File: src/rtl/button_pkg.sv
// Shared types and helpers for the push-button debouncer.
package button_pkg;

  typedef enum logic [1:0] {
    RELEASED,
    PRESS_WAIT,
    PRESSED,
    RELEASE_WAIT
  } btn_state_e;

  // Timer must hold the larger of the debounce and long-press spans without wrapping.
  function automatic int timer_width(input int debounce_cycles, input int long_cycles);
    int span;
    span = (debounce_cycles > long_cycles) ? debounce_cycles : long_cycles;
    return $clog2(span + 1);
  endfunction

endpackage

File: src/rtl/sync_2ff.sv
// Two-flop synchronizer for one asynchronous board input; reset value is the pin's idle level.
module sync_2ff #(
  parameter logic RESET_VAL = 1'b0
) (
  input  logic clk,
  input  logic rst,
  input  logic d,
  output logic q
);

  logic meta;

  // NOTE: clocked logic uses non-blocking (<=) so both flops sample pre-edge values.
  always_ff @(posedge clk) begin
    if (rst) begin
      meta <= RESET_VAL;
      q    <= RESET_VAL;
    end else begin
      meta <= d;
      q    <= meta;
    end
  end

endmodule

File: src/rtl/button_debounce.sv
// Debounces one raw push-button pin into registered level, press/release pulses and a press count.
// Optional long-hold pulse on btn_long is built only when LONG_PRESS_EN is defined.
module button_debounce
  import button_pkg::*;
#(
  parameter int DEBOUNCE_CYCLES = 250_000,
  parameter int LONG_CYCLES     = 25_000_000,
  parameter int ACTIVE_LOW      = 1,
  parameter int CNT_W           = 8
) (
  input  logic             clk,
  input  logic             rst,
  input  logic             btn_in,
  output logic             btn_level,
  output logic             btn_press,
  output logic             btn_release,
  output logic [CNT_W-1:0] press_count,
  output logic             btn_long
);

  localparam int               TIMER_W  = timer_width(DEBOUNCE_CYCLES, LONG_CYCLES);
  localparam logic [TIMER_W-1:0] DEB_LAST = TIMER_W'(DEBOUNCE_CYCLES - 1);
  localparam logic             PIN_IDLE = (ACTIVE_LOW != 0);

  logic               pin_sync;
  logic               p;
  btn_state_e         state, state_next;
  logic [TIMER_W-1:0] timer, timer_next;
  logic               level_next, press_next, release_next;

  sync_2ff #(.RESET_VAL(PIN_IDLE)) u_sync (
    .clk (clk),
    .rst (rst),
    .d   (btn_in),
    .q   (pin_sync)
  );

  assign p = (ACTIVE_LOW != 0) ? ~pin_sync : pin_sync;

  always_ff @(posedge clk) begin
    if (rst) begin
      state <= RELEASED;
      timer <= '0;
    end else begin
      state <= state_next;
      timer <= timer_next;
    end
  end

  // NOTE: every always_comb output gets a default first, otherwise a latch is inferred.
  always_comb begin
    state_next = state;
    timer_next = '0;
    case (state)
      RELEASED: begin
        if (p) state_next = PRESS_WAIT;
      end
      PRESS_WAIT: begin
        if (!p)                    state_next = RELEASED;
        else if (timer == DEB_LAST) state_next = PRESSED;
        else                       timer_next = timer + 1'b1;
      end
      PRESSED: begin
        if (!p) state_next = RELEASE_WAIT;
      end
      RELEASE_WAIT: begin
        if (p)                     state_next = PRESSED;
        else if (timer == DEB_LAST) state_next = RELEASED;
        else                       timer_next = timer + 1'b1;
      end
      default: state_next = RELEASED;
    endcase
  end

  // Output registers load from the next-state decision so pulses align with the accepting edge.
  always_comb begin
    level_next   = (state_next == PRESSED) || (state_next == RELEASE_WAIT);
    press_next   = (state == PRESS_WAIT)   && (state_next == PRESSED);
    release_next = (state == RELEASE_WAIT) && (state_next == RELEASED);
  end

  always_ff @(posedge clk) begin
    if (rst) begin
      btn_level   <= 1'b0;
      btn_press   <= 1'b0;
      btn_release <= 1'b0;
      press_count <= '0;
    end else begin
      btn_level   <= level_next;
      btn_press   <= press_next;
      btn_release <= release_next;
      if (press_next) press_count <= press_count + 1'b1;
    end
  end

`ifdef LONG_PRESS_EN
  localparam logic [TIMER_W-1:0] LONG_LAST = TIMER_W'(LONG_CYCLES - 1);
  localparam logic [TIMER_W-1:0] LONG_DONE = TIMER_W'(LONG_CYCLES);

  logic [TIMER_W-1:0] hold;
  logic               long_q;

  // Hold timer parks at LONG_DONE so it fires once; only a fresh accepted press clears it.
  always_ff @(posedge clk) begin
    if (rst) begin
      hold   <= '0;
      long_q <= 1'b0;
    end else begin
      long_q <= 1'b0;
      if (press_next) begin
        hold <= '0;
      end else if (((state == PRESSED) || (state == RELEASE_WAIT)) && (hold != LONG_DONE)) begin
        hold   <= hold + 1'b1;
        long_q <= (hold == LONG_LAST);
      end
    end
  end

  assign btn_long = long_q;
`else
  assign btn_long = 1'b0;
`endif

endmodule

File: config.mk
export PLATFORM = asap7
export DESIGN_NAME = button_debounce
export DESIGN_NICKNAME = d
export VERILOG_FILES = /design/src/rtl/button_pkg.sv /design/src/rtl/sync_2ff.sv /design/src/rtl/button_debounce.sv
export SDC_FILE = /design/constraint.sdc
export NUM_CORES = 1
export LEC_CHECK = 0
export BUFFER_PORTS_ARGS = -buffer_cell BUFx2_ASAP7_75t_R
export CAP_MARGIN = 20
export CELL_PAD_IN_SITES_DETAIL_PLACEMENT = 1
export CELL_PAD_IN_SITES_GLOBAL_PLACEMENT = 1
export CORE_ASPECT_RATIO = 1.4
export CORE_UTILIZATION = 32
export CORNER = TC
export DETAILED_ROUTE_END_ITERATION = 7
export PLACE_DENSITY = 0.59
export SLEW_MARGIN = 20
export SYNTH_ARGS = -nofsm -noshare
export SYNTH_HDL_FRONTEND = slang
export SYNTH_SLANG_ARGS = --single-unit
File: constraint.sdc
# times in ps, capacitances in fF
create_clock -name clk -period 432 [get_ports clk]
set_clock_uncertainty 10 [all_clocks]
set_input_delay 21.6 -clock clk [delete_from_list [all_inputs] [get_ports clk]]
set_output_delay 21.6 -clock clk [all_outputs]
set_load 3 [all_outputs]
File: asap7_excerpts/config.mk
# Some lines of asap7/config.mk
# The design's config.mk overrides what is set with ?=.
export DONT_USE_CELLS          = *x1p*_ASAP7* *xp*_ASAP7*
export DONT_USE_CELLS          += SDF* ICG*
export IO_PLACER_H             ?= M4
export IO_PLACER_V             ?= M5
export MIN_ROUTING_LAYER       ?= M2
export MIN_CLK_ROUTING_LAYER   ?= M4
export MAX_ROUTING_LAYER       ?= M7
File: asap7_excerpts/tech.lef
# Some lines of asap7/lef/asap7_tech_1x_201209.lef
LAYER M1
  TYPE ROUTING ;
  DIRECTION VERTICAL ;
  PITCH 0.036 ;
  WIDTH 0.018 ;
END M1
LAYER M2
  TYPE ROUTING ;
  DIRECTION HORIZONTAL ;
  WIDTH 0.018 ;
  PITCH 0.045 0.036 ;
END M2
LAYER M3
  TYPE ROUTING ;
  DIRECTION VERTICAL ;
  PITCH 0.036 ;
  WIDTH 0.018 ;
END M3
LAYER M4
  TYPE ROUTING ;
  DIRECTION HORIZONTAL ;
  PITCH 0.048 ;
  WIDTH 0.024 ;
END M4
LAYER M5
  TYPE ROUTING ;
  DIRECTION VERTICAL ;
  PITCH 0.048 ;
  WIDTH 0.024 ;
END M5
LAYER M6
  TYPE ROUTING ;
  DIRECTION HORIZONTAL ;
  PITCH 0.064 ;
  WIDTH 0.032 ;
END M6
LAYER M7
  TYPE ROUTING ;
  DIRECTION VERTICAL ;
  PITCH 0.064 ;
  WIDTH 0.032 ;
  TYPE ROUTING ;
  DIRECTION VERTICAL ;
END M7
# Some lines of asap7/lef/asap7sc7p5t_28_R_1x_220121a.lef
SITE asap7sc7p5t
  CLASS CORE ;
  SIZE 0.054 BY 0.270 ;
END asap7sc7p5t
File: asap7_excerpts/setRC.tcl
# Some lines of asap7/setRC.tcl
# kohm/um and fF/um, for estimates until the routed wires are extracted.
set_layer_rc -layer M2 -resistance 4.62311E-02 -capacitance 1.84542E-01
set_layer_rc -layer M3 -resistance 3.63251E-02 -capacitance 1.53955E-01
set_layer_rc -layer M4 -resistance 2.03083E-02 -capacitance 1.89434E-01
set_layer_rc -layer M5 -resistance 1.93005E-02 -capacitance 1.71593E-01
set_layer_rc -layer M6 -resistance 1.18619E-02 -capacitance 1.76146E-01
set_layer_rc -layer M7 -resistance 1.25311E-02 -capacitance 1.47030E-01
set_wire_rc -signal -resistance 3.23151E-02 -capacitance 1.73323E-01
set_wire_rc -clock -resistance 5.13971E-02 -capacitance 1.44549E-01
File: asap7_excerpts/cells.lib
/* An excerpt, not the whole library; the values are those that the flow read. Cells: for some kinds
   of gate, the type with the most instances after synthesis (run 1). It also covers part of the
   worst setup path after synthesis (run 1). Some of that path's arcs have their delay table, with
   only the index points near the path's slews and loads. The other tables are samples, cut to their
   first index points. Units and nominal conditions, the same in each file, are given once.
   Everything else is left out. */
/* asap7/lib/NLDM/asap7sc7p5t_INVBUF_RVT_TT_nldm_220122.lib.gz */
library (asap7sc7p5t_INVBUF_RVT_TT_nldm_211120) {
  delay_model : table_lookup;
  capacitive_load_unit (1,ff);
  leakage_power_unit : "1pW";
  time_unit : "1ps";
  voltage_unit : "1V";
  input_threshold_pct_fall : 50;
  input_threshold_pct_rise : 50;
  nom_temperature : 25;
  nom_voltage : 0.7;
  output_threshold_pct_fall : 50;
  output_threshold_pct_rise : 50;
  slew_lower_threshold_pct_fall : 10;
  slew_lower_threshold_pct_rise : 10;
  slew_upper_threshold_pct_fall : 90;
  slew_upper_threshold_pct_rise : 90;
  operating_conditions (PVT_0P7V_25C) {
    process : 1;
    temperature : 25;
    voltage : 0.7;
  }
  lu_table_template (delay_template_7x7_x1) {
    variable_1 : input_net_transition;
    variable_2 : total_output_net_capacitance;
  }
  cell (BUFx3_ASAP7_75t_R) {
    area : 0.08748;
    pin (Y) {
      direction : output;
      function : "A";
      timing () {
        related_pin : "A";
        timing_sense : positive_unate;
        timing_type : combinational;
        cell_fall (delay_template_7x7_x1) {
          index_1 ("20, 40");
          index_2 ("2.88, 5.76, 11.52, 23.04");
          values ( \
            "24.2364, 27.9728, 34.4761, 47.1618", \
            "30.5576, 34.4179, 41.1153, 53.6814" \
          );
        }
      }
    }
    pin (A) {
      direction : input;
      capacitance : 0.62959;
      rise_capacitance : 0.62959;
      fall_capacitance : 0.629566;
    }
  }
  cell (INVx1_ASAP7_75t_R) {
    area : 0.04374;
    leakage_power () {
      value : 51.1588;
    }
    pin (Y) {
      direction : output;
      function : "!A";
    }
    pin (A) {
      direction : input;
      capacitance : 0.619928;
      rise_capacitance : 0.619928;
      fall_capacitance : 0.619647;
    }
  }
}
/* asap7/lib/NLDM/asap7sc7p5t_OA_RVT_TT_nldm_211120.lib.gz */
library (asap7sc7p5t_OA_RVT_TT_nldm_211120) {
  lu_table_template (delay_template_7x7_x1) {
    variable_1 : input_net_transition;
    variable_2 : total_output_net_capacitance;
  }
  cell (OAI21x1_ASAP7_75t_R) {
    area : 0.11664;
    pin (Y) {
      direction : output;
      function : "(!A1 * !A2) + (!B)";
      timing () {
        related_pin : "A2";
        timing_sense : negative_unate;
        timing_type : combinational;
        cell_rise (delay_template_7x7_x1) {
          index_1 ("20, 40, 80");
          index_2 ("0.72, 1.44");
          values ( \
            "14.1583, 17.2087", \
            "17.7709, 21.4119", \
            "22.9054, 27.3503" \
          );
        }
      }
    }
    pin (A1) {
      direction : input;
      capacitance : 1.1124;
      rise_capacitance : 1.1124;
      fall_capacitance : 1.09705;
    }
    pin (A2) {
      direction : input;
      capacitance : 0.952497;
      rise_capacitance : 0.952497;
      fall_capacitance : 0.952422;
    }
    pin (B) {
      direction : input;
      capacitance : 1.25069;
      rise_capacitance : 1.24855;
      fall_capacitance : 1.25069;
    }
  }
}
/* asap7/lib/NLDM/asap7sc7p5t_SEQ_RVT_TT_nldm_220123.lib */
library (asap7sc7p5t_SEQ_RVT_TT_nldm_220123) {
  lu_table_template (delay_template_7x7) {
    variable_1 : input_net_transition;
    variable_2 : total_output_net_capacitance;
  }
  power_lut_template (passive_power_template_7x1) {
    variable_1 : input_transition_time;
  }
  cell (DFFHQNx1_ASAP7_75t_R) {
    area : 0.2916;
    leakage_power () {
      value : 229.737;
    }
    pin (QN) {
      direction : output;
      function : "IQN";
      timing () {
        related_pin : "CLK";
        timing_sense : non_unate;
        timing_type : rising_edge;
        cell_fall (delay_template_7x7) {
          index_1 ("5, 10");
          index_2 ("2.88, 5.76");
          values ( \
            "58.9449, 71.3712", \
            "60.6831, 73.1098" \
          );
        }
      }
    }
    pin (CLK) {
      direction : input;
      capacitance : 0.474736;
      rise_capacitance : 0.474467;
      fall_capacitance : 0.474736;
      internal_power () {
        when : "(!D * !QN)";
        fall_power (passive_power_template_7x1) {
          index_1 ("5, 10");
          values ( \
            "0.573837, 0.570405" \
          );
        }
      }
    }
    pin (D) {
      direction : input;
      capacitance : 0.558822;
      rise_capacitance : 0.558822;
      fall_capacitance : 0.555706;
    }
    ff (IQN,IQNN) {
      clocked_on : "CLK";
      next_state : "!D";
    }
  }
}
/* asap7/lib/NLDM/asap7sc7p5t_SIMPLE_RVT_TT_nldm_211120.lib.gz */
library (asap7sc7p5t_SIMPLE_RVT_TT_nldm_211120) {
  lu_table_template (delay_template_7x7_x1) {
    variable_1 : input_net_transition;
    variable_2 : total_output_net_capacitance;
  }
  cell (AND3x1_ASAP7_75t_R) {
    area : 0.08748;
    leakage_power () {
      value : 100.76;
    }
    pin (Y) {
      direction : output;
      function : "(A * B * C)";
    }
    pin (A) {
      direction : input;
      capacitance : 0.589755;
      rise_capacitance : 0.589102;
      fall_capacitance : 0.589755;
    }
    pin (B) {
      direction : input;
      capacitance : 0.553015;
      rise_capacitance : 0.553015;
      fall_capacitance : 0.541101;
    }
    pin (C) {
      direction : input;
      capacitance : 0.55229;
      rise_capacitance : 0.55229;
      fall_capacitance : 0.539277;
    }
  }
  cell (AND3x2_ASAP7_75t_R) {
    area : 0.10206;
    pin (Y) {
      direction : output;
      function : "(A * B * C)";
      timing () {
        related_pin : "C";
        timing_sense : positive_unate;
        timing_type : combinational;
        cell_rise (delay_template_7x7_x1) {
          index_1 ("20, 40");
          index_2 ("1.44, 2.88");
          values ( \
            "31.2282, 35.4503", \
            "34.4081, 38.6783" \
          );
        }
      }
    }
    pin (A) {
      direction : input;
      capacitance : 0.590458;
      rise_capacitance : 0.589166;
      fall_capacitance : 0.590458;
    }
    pin (B) {
      direction : input;
      capacitance : 0.550805;
      rise_capacitance : 0.550805;
      fall_capacitance : 0.539369;
    }
    pin (C) {
      direction : input;
      capacitance : 0.584114;
      rise_capacitance : 0.584114;
      fall_capacitance : 0.571866;
    }
  }
  cell (OR4x1_ASAP7_75t_R) {
    area : 0.10206;
    pin (Y) {
      direction : output;
      function : "(A) + (B) + (C) + (D)";
      timing () {
        related_pin : "D";
        timing_sense : positive_unate;
        timing_type : combinational;
        cell_fall (delay_template_7x7_x1) {
          index_1 ("10, 20, 40, 80");
          index_2 ("1.44, 2.88");
          values ( \
            "41.7428, 48.3407", \
            "43.6281, 50.2253", \
            "47.0284, 53.5922", \
            "52.0525, 58.8766" \
          );
        }
      }
    }
    pin (A) {
      direction : input;
      capacitance : 0.596175;
      rise_capacitance : 0.596175;
      fall_capacitance : 0.592498;
    }
    pin (B) {
      direction : input;
      capacitance : 0.551855;
      rise_capacitance : 0.541074;
      fall_capacitance : 0.551855;
    }
    pin (C) {
      direction : input;
      capacitance : 0.547777;
      rise_capacitance : 0.537029;
      fall_capacitance : 0.547777;
    }
    pin (D) {
      direction : input;
      capacitance : 0.567232;
      rise_capacitance : 0.554792;
      fall_capacitance : 0.567232;
    }
  }
}
=== Word-level counts from Yosys, hierarchy flattened ===
Cells that the tools add are included.

* Input bits: 3
* Register bits: 40
* Output and inout bits: 12
* Logic and storage cells: 32

* Add/subtract/negate cells: 2
* Equal/unequal tests: 6
* Reductions and logical operators: 5
* Multiplexer cells: 11

{| class="wikitable"
|+ Operators with widths
! cell !! count
|-
| two-way mux 25 bit || 3
|-
| one-hot mux 25 bit (2 select lines) || 1
|-
| adder 25 x 1 -> 25 bit, second input constant || 1
|-
| equality test 25 x 18 -> 1 bit, second input constant || 1
|-
| two-way mux 2 bit || 6
|-
| adder 8 x 1 -> 8 bit, second input constant || 1
|-
| equality test 2 bit, second input constant || 4
|-
| one-hot mux 2 bit (4 select lines) || 1
|-
| zero test 2 bit || 2
|-
| equality test 2 x 1 -> 1 bit, second input constant || 1
|-
| logical AND 1 bit || 2
|-
| logical OR 1 bit || 1
|}

=== Depth between registers and ports, before layout ===
Gate-level depths: netlist (run 1).

* Word-level depth: 6
* Gate-level depth with buffers: 6
* Gate-level depth less buffers: 5

=== Modules after synthesis ===
From an unflattened synthesis (run 1), not the netlist that was laid out.

* Cells, all modules: 186
* Area, all modules: 25.398 sq um

{| class="wikitable"
|+ Modules (own cells, without submodules)
! module !! seq. area each (sq um) !! instances !! cells each !! area an instance (sq um)
|-
| button_debounce || 10.789 || 1 || 180 || 24.392
|-
| sync_2ff || 0.583 || 1 || 6 || 1.006
|}

=== Worst setup path after synthesis (run 1) ===
No wires, ideal clock.

* Path type: flip-flop to flip-flop
* From: reg timer[0]
* To: reg timer[18]
* Path buffers: 1
* Cell stages (with the launch flop): 7
* Setup time: 20.2 ps
* Data arrival time: 289.1 ps
* Period minus slack after synthesis: 319.3 ps
* Slack: 112.7 ps
* Required time: 401.8 ps
* Cells stage by stage: DFFHQNx1 > OR5x1 > OR4x1 > BUFx3 > OR4x1 > OAI21x1 > AND3x2

* Word-level cells in the longest chain between the ends: 4
* Elaborated cells between the ends (all ways): 6
* Classes of those cells: 1 x add/sub; 1 x eq/ne; 4 x mux

{| class="wikitable"
|+ Ends and longest elaborated chain
! item !! RTL line !! RTL
|-
| from (decl) || button_debounce.sv:28 || <nowiki>logic [TIMER_W-1:0] timer, timer_next;</nowiki>
|-
| from (signal assigned) || button_debounce.sv:46 || <nowiki>timer <= timer_next;</nowiki>
|-
| adder 25 x 1 -> 25 bit or equality test 25 x 18 -> 1 bit (tied branches) || -- ||
|-
| two-way mux 25 bit * || button_debounce.sv:60, button_debounce.sv:68 ||
|-
| two-way mux 25 bit (on tied branches) || button_debounce.sv:67, button_debounce.sv:59 ||
|-
| one-hot mux 25 bit (2 select lines) * || button_debounce.sv:54 || <nowiki>case (state)</nowiki>
|}

Mark *: on every way between the ends. The rest lies on a longest branch, timed or not.
A chain may end at the register's enable or synchronous reset.

=== Final worst setup path (run 1) ===
* From: reg timer[0]
* To: reg timer[21]

Same word-level chain as after synthesis.

=== Use of the excerpt's cells after synthesis (run 1) ===
{| class="wikitable"
|+ Instances and area
! cell !! count !! area of all instances (sq um)
|-
| DFFHQNx1 || 39 || 11.372
|-
| AND3x1 || 25 || 2.187
|-
| INVx1 || 17 || 0.744
|-
| OR4x1 || 7 || 0.714
|-
| OAI21x1 || 5 || 0.583
|-
| AND3x2 || 1 || 0.102
|-
| BUFx3 || 1 || 0.087
|-
| types not in the excerpt (19) || 90 || 9.375
|-
| total || 185 || 25.165
|}

=== Slew, load and delay along the worst setup path after synthesis (run 1) ===
No wires, ideal clock.

* Path type: flip-flop to flip-flop
* Launch clock arrival: 0.0 ps

{| class="wikitable"
|+ Arc by arc
! cell !! arc !! transitions !! input transition (ps) !! load capacitance (fF) !! arc delay (ps) !! output arrival (ps)
|-
| DFFHQNx1 || CLK -> QN || rise -> fall || 0.0 || 4.19 || 62.8 || 62.8
|-
| OR5x1 || A -> Y || fall -> fall || 43.2 || 3.17 || 58.6 || 121.5
|-
| OR4x1 || D -> Y || fall -> fall || 33.5 || 1.74 || 47.3 || 168.8
|-
| BUFx3 || A -> Y || fall -> fall || 21.4 || 6.15 || 28.9 || 197.7
|-
| OR4x1 || D -> Y || fall -> fall || 18.5 || 2.48 || 48.1 || 245.8
|-
| OAI21x1 || A2 -> Y || fall -> rise || 26.3 || 0.58 || 14.7 || 260.5
|-
| AND3x2 || C -> Y || rise -> rise || 20.1 || 0.56 || 28.7 || 289.1
|}

* Data arrival time: 289.1 ps
* Required time: 401.8 ps
* Slack: 112.7 ps

==> flow_metrics.tcl, run 1 <==
set metrics [dict create \
    wl_per_cell_um 1.61 \
    die-area_um2 119 \
    regToRegStartpoint "timer[0]" \
    grt_pass1_vias 1718 \
    tns_ps 0 \
    die_w_um 9.49 \
    fin_util_pct 37.9 \
    arrival_ps 387 \
    status "complete, no violations" \
    p_clk_share_pct 35.7 \
    io_pins 15 \
    startpoint_type "flip-flop" \
    cts-hold-fix-buffers 5 \
    worst-slew-pin-transition_ps 93.6 \
    root_buffer "BUFx2" \
    fin_crit_ps 356 \
    r2r_slack_ps 76 \
    num_vias 1645 \
    via_per_inst 5.85 \
    n_antenna_cell 0 \
    path_max_fanout 12 \
    cp.required_ps 464 \
    post-route-period-util_pct 82.3 \
    dr.pass1.iters 3 \
    internal_power_uw 133 \
    drcViolationCount 0 \
    path_buf_inv 0 \
    worstPathCellList "OR5x1 > OR4x1 > OR4x1 > XOR2x2 > AND2x2" \
    cts_setup_buffers 0 \
    startpoint "timer[0]" \
    dr.first_iter.drc_count 18 \
    drv_slew 0 \
    track_usage_pct 5.02 \
    synth_top_cell_area_share_pct 45.2 \
    slowest_delay_ps 78 \
    grt_overflow_total 0 \
    yosys.area.top_type "DFFHQNx1" \
    core_area_um2 76.5 \
    crit_family "simple AND/OR/NAND/NOR gates" \
    die_h_um 12.5 \
    synthTopCellsByArea "DFFHQNx1 (45%), AND3x1 (8.7%), NAND2x1 (5.6%), AND2x2 (3.5%), OR3x1 (3.1%)" \
    drt.antenna.violating_nets 0 \
    clock-sinks 39 \
    clkTransAtPathRegs_ps 37 \
    hold_viol 0 \
    io_buffers 13 \
    relSlewSlack_pct 70.8 \
    setup.worst_path.end_class "flip-flop" \
    setup_viol 0 \
    yosysWarnings 1 \
    grt_max_degree 16 \
    wl_um 453 \
    pwr_density_cell_nw_per_um2 5850 \
    min_path_type "input port to flip-flop" \
    numCtsBuffers 5 \
    synth_fp_nets 188 \
    ys_seq_elements 39 \
    clockBufferDepth 2 \
    htree_levels 2 \
    crit_slowest_cell "DFFHQNx1" \
    syn_to_final_growth_pct 15.3 \
    fmax_ghz 2.81 \
    place.gp.congestion 0.512 \
    rows 38 \
    synth_cell_types 26 \
    cts-resized-gates 0 \
    synth.cell_area_um2 25.2 \
    synth.avg_cell_area_um2 0.136 \
    finalNetCount 208 \
    n_fill_cell 453 \
    crit_type "flip-flop to flip-flop" \
    sw_frac_of_total_pct 21.6 \
    comb_power_share_pct 1.6 \
    dp_hpwl_um 329 \
    insertion_delay_ps 55 \
    cts_tree "built" \
    leakagePower_uw 0.0251 \
    grt_pass1_wl_um 748 \
    layout-drive-gt1-share_pct 27.3 \
    drv_cap 0 \
    power_switching_uw 36.7 \
    rsz0062_at_grt "false" \
    critPathMostFrequentCell "OR4x1" \
    syn_inst 185 \
    start_util_pct 32.9 \
    vdd_drop_max_uv 1450 \
    ys_seq_area_share_pct 45.2 \
    sequentialPowerShare_pct 62.8 \
    hold_start "btn_in" \
]
[power by group through the flow]
stage          Clock [uW]  Combinational, uW  Sequential, uW
2_1_floorplan           0               1.75             111
3_3_place_gp            0               2.02             111
3_5_place_dp            0               2.06             111
4_1_cts              62.0               2.68             106
5_1_grt              64.6               2.84             106
6_report             60.5               2.65             106
[cell type report]
type	count	area (um2)	area share, %
Tap cell	76	2.22	7.64
Inverter	17	0.744	2.56
Tie cell	1	0.0437	0.151
Timing Repair Buffer	19	1.40	4.82
Sequential cell	39	11.4	39.2
Multi-Input combinational cell	122	12.6	43.3
Clock buffer	7	0.685	2.36
[Yosys cell counts]
cell type and instances:
AND3x1 25, OR3x1 9, OR4x1 7, AND3x2 1, NAND3x1 2, AOI221x1 1
XOR2x2 4, AOI21x1 4, BUFx2 5, DFFHQNx1 39, OR5x1 5, BUFx3 1
NAND2x1 16, AND4x1 7, AO21x1 1, AND5x1 4, OA21x2 4, AND2x2 10
NOR3x1 2, OA211x2 3, TIELOx1 1, INVx1 17, XNOR2x2 4, OAI21x1 5
NOR2x1 4, OR2x2 4
[placed cells by master (no fill, tap or decap), drive strengths merged]
master   n
AO21     1
AOI21    4
AND5     4
OR3      9
AND2    10
OR4      7
NAND3    2
XOR2     4
INV     17
OA21     4
NOR3     2
NAND2   16
OR2      4
XNOR2    4
BUF     26
OAI21    5
OA211    3
AOI221   1
DFFHQN  39
AND3    26
AND4     7
NOR2     4
TIELO    1
OR5      5
[cells by family (layout without fill, tap and decap cells)]
family          count (synthesis)  after routing  share of synthesized area, %
compound gates                 18             18                          8.34
xor+xnor                        8              8                          5.10
buf+inv                        23             43                          4.75
flops                          39             39                          45.2
other cells                     1              1                         0.174
simple gates                   96             96                          36.4
[sequential cells by signal (all words and copies together) (netlist names)]
name and flops:
u_sync.q 1, press_count 8, btn_press 1, timer 25, btn_release 1, u_sync.meta 1
state 2
[path summary, 6_finish.rpt]
| path | to | cells after the start |
|---|---|---|
| setup / recovery | timer[21] | 5 |
| hold / removal | u_sync.meta | 4 |
| setup reg to reg | timer[21] | 5 |
| hold reg to reg | u_sync.q | 1 |
[through the flow]
stage               cell area (um2)  total power, uW  hold WS (ps)  instances  worst slack [ps]
finish                         29.0              170          7.74        281              76.4
global route                   29.0              174          3.94        281              68.3
CTS                            29.0              171          5.42        281              78.6
detailed placement             28.0              113          31.0        269              83.5
global placement               28.0              113          30.8        269              91.6
floorplan                      25.2              113          9.71        185               113
[worst reg2reg max path, stage delays in order (launching register included)]
cell	delay, ps
DFFHQNx1	78
OR5x1	63
OR4x1	75
OR4x1	59
XOR2x2	38
AND2x2	19
[per-layer routing]
metal	vias to the layer above	wire, um	GRT usage (%)
M1	685	-	-
M2	908	172	9.09
M3	38	249	11.4
M4	14	20	1.96
M5	0	11	1.84
M6	0	0	0
M7	-	0	0
Power figures use the tool's default switching activity.
==> run 2: changes to the inputs <==
--- a/config.mk
+++ b/config.mk
@@ -5,6 +5,7 @@
 export SDC_FILE = /design/constraint.sdc
 export NUM_CORES = 1
 export LEC_CHECK = 0
+export ABC_AREA = 1
 export BUFFER_PORTS_ARGS = -buffer_cell BUFx2_ASAP7_75t_R
 export CAP_MARGIN = 20
 export CELL_PAD_IN_SITES_DETAIL_PLACEMENT = 1
@@ -13,7 +14,7 @@
 export CORE_UTILIZATION = 32
 export CORNER = TC
 export DETAILED_ROUTE_END_ITERATION = 7
-export PLACE_DENSITY = 0.59
+export PLACE_DENSITY = 0.58
 export SLEW_MARGIN = 20
 export SYNTH_ARGS = -nofsm -noshare
 export SYNTH_HDL_FRONTEND = slang
==> constraint.sdc (replaced) <==
# times in ps, capacitances in fF
create_clock -name clk -period 330 [get_ports clk]
set_clock_uncertainty 10 [all_clocks]
set_input_delay 16.5 -clock clk [delete_from_list [all_inputs] [get_ports clk]]
set_output_delay 16.5 -clock clk [all_outputs]
set_load 3 [all_outputs]
==> run 2 against run 1 <==
Effect of this change:
- worst setup slack got worse by 46 ps
- critical path type unchanged
- largest power group unchanged
- non-clock buffer count increased by 6
- clock power increased by 59%
- design area increased by 32%
- register-to-register slack got worse by 46 ps
- synthesized area increased by 33%
- combinational power increased by 120%
==> flow_metrics.tcl, run 2 <==
set metrics [dict create \
    wl_um 589 \
    wl_m2_um 223 \
    cts_tree "built" \
    fmax_ghz 3.34 \
    clkTransAtPathRegs_ps 25 \
    cts-resized-gates 0 \
    dr.pass1.iters 2 \
    yosysWarnings 1 \
    io_pins 15 \
    num_vias 1973 \
    drcViolationCount 0 \
    place_ws_ps 34.1 \
    pwr_density_cell_nw_per_um2 6320 \
    final_cell_mix "DFFHQNx1 (39), NAND2x1 (37), INVx1 (33), NOR2x1 (27), BUFx2 (20)" \
    die_w_um 10.6 \
    insertion_delay_ps 57 \
    cts-hold-fix-buffers 7 \
    cp.required_ps 373 \
    die_h_um 14.1 \
    async_reset_ff_share_pct 0 \
    clock-sinks 39 \
    syn_to_final_growth_pct 14.2 \
    drv_cap 0 \
    synth.avg_cell_area_um2 0.131 \
    via_per_inst 5.33 \
    status "complete, no violations" \
    arrival_ps 343 \
    dr.first_iter.drc_count 33 \
    dp_hpwl_um 460 \
    clockBufferDepth 2 \
    grt_pass1_wl_um 979 \
    grt_max_degree 14 \
    final_common_cell "DFFHQNx1" \
    ys_seq_elements 39 \
    setup.worst_path.end_class "flip-flop" \
    synth.cell_area_um2 33.5 \
    setup_viol 0 \
    ys_seq_area_share_pct 34.0 \
    regMostFlops "timer" \
    ys.flop_type "DFFHQNx1" \
    synth_fp_nets 258 \
    rsz0062_at_grt "false" \
    n_fill_cell 625 \
    power.total_uw 241 \
    core_area_um2 102 \
    vdd_drop_max_uv 1870 \
    n_antenna_cell 0 \
    worst-slew-pin-transition_ps 91.9 \
    grt_pass1_vias 2082 \
    syn_inst 255 \
    tns_ps 0 \
    leakagePower_uw 0.0330 \
    wl_per_cell_um 1.59 \
    fin_crit_ps 300 \
    synth_top_cell_area_share_pct 34.0 \
    grt_overflow_total 0 \
    synthTopCellsByArea "DFFHQNx1 (34%), NAND2x1 (9.7%), NOR2x1 (7.1%), AND3x4 (6.1%), OAI21x1 (4.9%)" \
    top_regs "timer: 25 flops, press_count: 8 flops, state: 2 flops" \
    dr_wl_m3_um 331 \
    synth.most_common_cell "DFFHQNx1" \
    largest_register_ffs 25 \
    yosys-top-cells-count "DFFHQNx1 (39), NAND2x1 (37), INVx1 (33)" \
    hold_viol 0 \
    track_usage_pct 5.29 \
    start_util_pct 32.8 \
    drv_slew 0 \
    layout-drive-gt1-share_pct 27.7 \
    io_buffers 13 \
    place.gp.congestion 0.486 \
    cts_setup_buffers 0 \
    die-area_um2 150 \
    root_buffer "BUFx4" \
    wl_m4_um 20 \
    path_max_fanout 7 \
    min_path_type "input port to flip-flop" \
    drt.antenna.violating_nets 0 \
    worst_slack_ps 30.4 \
    crit_type "flip-flop to flip-flop" \
    post-route-period-util_pct 90.8 \
    htree_levels 2 \
    rows 44 \
    yosys.area.top_type "DFFHQNx1" \
    relSlewSlack_pct 71.3 \
    dpl.cell_count 355 \
    synth_cell_types 27 \
    finalNetCount 284 \
    startpoint_type "flip-flop" \
    instances_no_fill 370 \
    numCtsBuffers 5 \
]
-- run 2: cell types whose count changed after synthesis, sizes merged, moves of 4 or more --
cell   delta
XOR2      +4
OA21      -4
OR5       -5
INV      +17
NAND3     +5
OAI21     +9
AOI21     +8
OR4       -7
NAND2    +28
NOR2     +27
-- run 2: worst max-delay path, cell delays in order (launching register included) --
cell      delay (ps)
DFFHQNx1          69
NOR2x2            24
NAND2x2           34
NOR2x2            35
NAND2x2           28
NOR2x1            29
INVx1             22
NAND2x1           12
AND3x4            28
-- run 2: cells by family after synthesis --
kind of cell | after synthesis | share of synthesized area, %
other | 1 | 0.131
AO/OA/AOI/OAI | 29 | 9.93
AND/OR/NAND/NOR | 136 | 44.7
flip-flops | 39 | 34.0
XOR/XNOR | 10 | 4.79
buffers and inverters | 40 | 6.49
-- run 2: path summary, 6_finish.rpt --
check                    from        endpoint  slack, ps  depth (start not counted)
setup / recovery     timer[0]       timer[19]         30                          8
hold / removal            rst  press_count[3]         18                          5
hold reg to reg   u_sync.meta        u_sync.q         36                          1
setup reg to reg     timer[0]       timer[19]         30                          8
-- run 2: final cells by class --
| cell class | instances | area [um2] | area share (%) |
|---|---|---|---|
| clock buffer | 7 | 0.831 | 2.18 |
| clock inverter | 1 | 0.0729 | 0.191 |
| inverter | 34 | 1.55 | 4.05 |
| multi-input combinational | 175 | 19.9 | 52.0 |
| sequential | 39 | 11.4 | 29.8 |
| tap | 88 | 2.57 | 6.72 |
| tie | 1 | 0.0437 | 0.115 |
| timing repair buffer | 25 | 1.90 | 4.96 |
-- run 2: per-stage QoR --
| stage | hold slack [ps] | util (%) | area (um2) |
|---|---|---|---|
| floorplan | 16.6 | - | 33.5 |
| global placement | 32.8 | 36.1 | 36.8 |
| detailed placement | 33.4 | 36.1 | 36.8 |
| CTS | 14.7 | 37.5 | 38.2 |
| global route | 15.5 | 37.5 | 38.2 |
| finish | 17.8 | 37.5 | 38.2 |
-- run 2: where the power goes --
part | internal (uW) | switching, uW
Sequential | 139 | 0.317
Combinational | 2.11 | 3.80
Clock | 46.9 | 49.1
-- run 2: per-layer routing --
| layer | vias up | share of wire (%) | global-route usage, % |
|---|---|---|---|
| M7 | - | 0 | 0 |
| M6 | 0 | 0 | 0 |
| M5 | 0 | 2.4 | 1.83 |
| M4 | 13 | 3.4 | 1.37 |
| M3 | 40 | 56 | 12.4 |
| M2 | 1059 | 38 | 9.67 |
| M1 | 861 | - | - |
==> run 3: changes to the inputs <==
--- a/config.mk
+++ b/config.mk
@@ -15,7 +15,10 @@
 export CORNER = TC
 export DETAILED_ROUTE_END_ITERATION = 7
 export PLACE_DENSITY = 0.58
+export SETUP_SLACK_MARGIN = 5.0
 export SLEW_MARGIN = 20
 export SYNTH_ARGS = -nofsm -noshare
 export SYNTH_HDL_FRONTEND = slang
+export SYNTH_HIERARCHICAL = 1
+export SYNTH_MINIMUM_KEEP_SIZE = 0
 export SYNTH_SLANG_ARGS = --single-unit
==> run 3 against run 2 <==
Effect of this change:
- design area increased by 0.19%
- critical path type unchanged
- maximum frequency grew 1.6%
- global-route usage shrank 0.14 points
- die area grew 0.72%
- critical endpoint is now press_count[3]
==> flow_metrics.tcl, run 3 <==
set metrics [dict create \
    via_per_inst 5.29 \
    synth_cell_types 29 \
    min_path_type "input port to flip-flop" \
    dr.first_iter.drc_count 17 \
    htree_levels 2 \
    syn_inst 258 \
    worst-slew-pin-transition_ps 88.8 \
    fmax_ghz 3.39 \
    status "complete, no violations" \
    num_vias 1956 \
    synth_top_cell_area_share_pct 33.7 \
    rsz0062_at_grt "false" \
    whs_path_depth 3 \
    rows 44 \
    dr.pass1.iters 4 \
    io_buffers 13 \
    start_util_pct 32.9 \
    async_reset_ff_share_pct 0 \
    top_regs "timer: 25 flops, press_count: 8 flops, state: 2 flops" \
    yosysWarnings 33 \
    core_area_um2 103 \
    leakagePower_uw 0.0332 \
    wl_um 576 \
    setup.worst_path.end_class "flip-flop" \
    clockBufferDepth 2 \
    vdd_drop_max_uv 1970 \
    grt_max_degree 14 \
    clock-sinks 39 \
    post-route-period-util_pct 89.3 \
    synth.most_common_cell "DFFHQNx1" \
    grt_pass1_vias 2062 \
    synthTopCellsByArea "DFFHQNx1 (34%), NAND2x1 (9.1%), NOR2x1 (7.0%), AND3x4 (6.0%), OAI21x1 (5.2%)" \
    synth.cell_area_um2 33.8 \
    die_w_um 10.7 \
    syn_to_final_growth_pct 13.4 \
    io_pins 15 \
    insertion_delay_ps 57 \
    numCtsBuffers 5 \
    ys.flop_type "DFFHQNx1" \
    crit_type "flip-flop to flip-flop" \
    power.total_uw 240 \
    synth.avg_cell_area_um2 0.131 \
    die-area_um2 151 \
    path_max_fanout 8 \
    cts_tree "built" \
    root_buffer "BUFx4" \
    final_cell_mix "DFFHQNx1 (39), NAND2x1 (35), INVx1 (33), NOR2x1 (27), AND3x1 (18)" \
    n_antenna_cell 0 \
    grt_pass1_wl_um 958 \
    finalNetCount 284 \
    place.gp.congestion 0.498 \
    regArea_um2 11.4 \
    relSlewSlack_pct 72.2 \
    die_h_um 14.2 \
    setup_viol 0 \
    tns_ps 0 \
    drt.antenna.violating_nets 0 \
    drcViolationCount 0 \
    regToRegStartpoint "timer[0]" \
    n_fill_cell 614 \
    cts-resized-gates 0 \
    track_usage_pct 5.15 \
    arrival_ps 335 \
    dp_hpwl_um 460 \
    largest_register_ffs 25 \
    rr_endpoint "press_count[3]" \
    ys_seq_area_share_pct 33.7 \
    drv_cap 0 \
    layout-drive-gt1-share_pct 28.0 \
    wl_per_cell_um 1.56 \
    ys_seq_elements 39 \
    startpoint_type "flip-flop" \
    hold_viol 0 \
    r2r_slack_ps 35 \
    pwr_density_cell_nw_per_um2 6270 \
    fin_crit_ps 295 \
    clkTransAtPathRegs_ps 23 \
    yosys.area.top_type "DFFHQNx1" \
    grt_overflow_total 0 \
    min_to "state[1]" \
    synth_fp_nets 261 \
    reg2reg_depth 7 \
    drv_slew 0 \
    cp.required_ps 371 \
    multi_input_area_um2 20.0 \
    regMostFlops "timer" \
    final_common_cell "DFFHQNx1" \
    hold_start "rst" \
    yosys-top-cells-count "DFFHQNx1 (39), NAND2x1 (35), INVx1 (33)" \
]
-- run 3: final cells by class --
type / instances / share of cell area, %
clock buffers: 7 / 2.17
clock inverters: 1 / 0.190
inverters: 36 / 4.34
multi-input cells: 175 / 52.2
flip-flops and latches: 39 / 29.7
well taps: 88 / 6.70
tie cells: 1 / 0.114
repair buffers: 23 / 4.61
-- run 3: power by group --
part | leakage [uW] | switching (uW) | internal [uW] | total (uW)
sequential | 0.00853 | 0.287 | 139 | 140
combinational | 0.0235 | 4.10 | 1.74 | 5.86
clock | 0.00112 | 47.7 | 46.8 | 94.6
-- run 3: stage by stage --
stage               std cells  setup WS [ps]  hold slack [ps]  util, %  area (um2)
finish                    370           35.2             1.70     37.3        38.3
global route              370           19.4             2.77     37.3        38.3
CTS                       370           32.2             1.03     37.3        38.3
detailed placement        358           34.4             30.9     36.1        37.1
floorplan                 258           42.0             10.8        -        33.8
global placement          358           35.9             30.3     36.1        37.1
-- run 3: per-layer routing --
metal	GRT usage [%]	vias to the layer above	routed length, um
M1	-	860	-
M2	9.78	1051	217
M3	11.7	38	320
M4	1.53	7	25
M5	1.72	0	12
M6	0	0	0
M7	0	-	0
-- run 3: kinds of logic after synthesis --
family / count (synthesis) / share of synthesized area, %
XOR/XNOR: 11 / 5.23
AO/OA/AOI/OAI: 31 / 10.5
other: 1 / 0.130
flip-flops: 39 / 33.7
AND/OR/NAND/NOR: 133 / 43.5
buffers and inverters: 43 / 7.04
-- run 3: what timing repair did --
item | in CTS | in global routing
hold buffers | 4 | 0
endpoints found under the hold margin | 12 | 0
setup buffers | 0 | 0
-- run 3: worst max-delay path, cell delays in order, from the launching register on --
cell and delay (ps):
DFFHQNx1 69, NOR2x2 24, NAND2x2 35, NOR3x2 22
NAND3x1 33, NOR2x1 52, NAND2x1 28, AOI21x1 12
-- run 3: worst max path at each step --
stage                    from             end  slack, ps  depth (start not counted)
finish               timer[0]  press_count[3]         35                          7
global route         timer[0]  press_count[3]         19                          7
CTS                  timer[0]  press_count[3]         32                          7
detailed placement  timer[19]       timer[14]         34                          8
global placement    timer[19]       timer[14]         36                          8
floorplan            timer[0]       timer[13]         42                          8
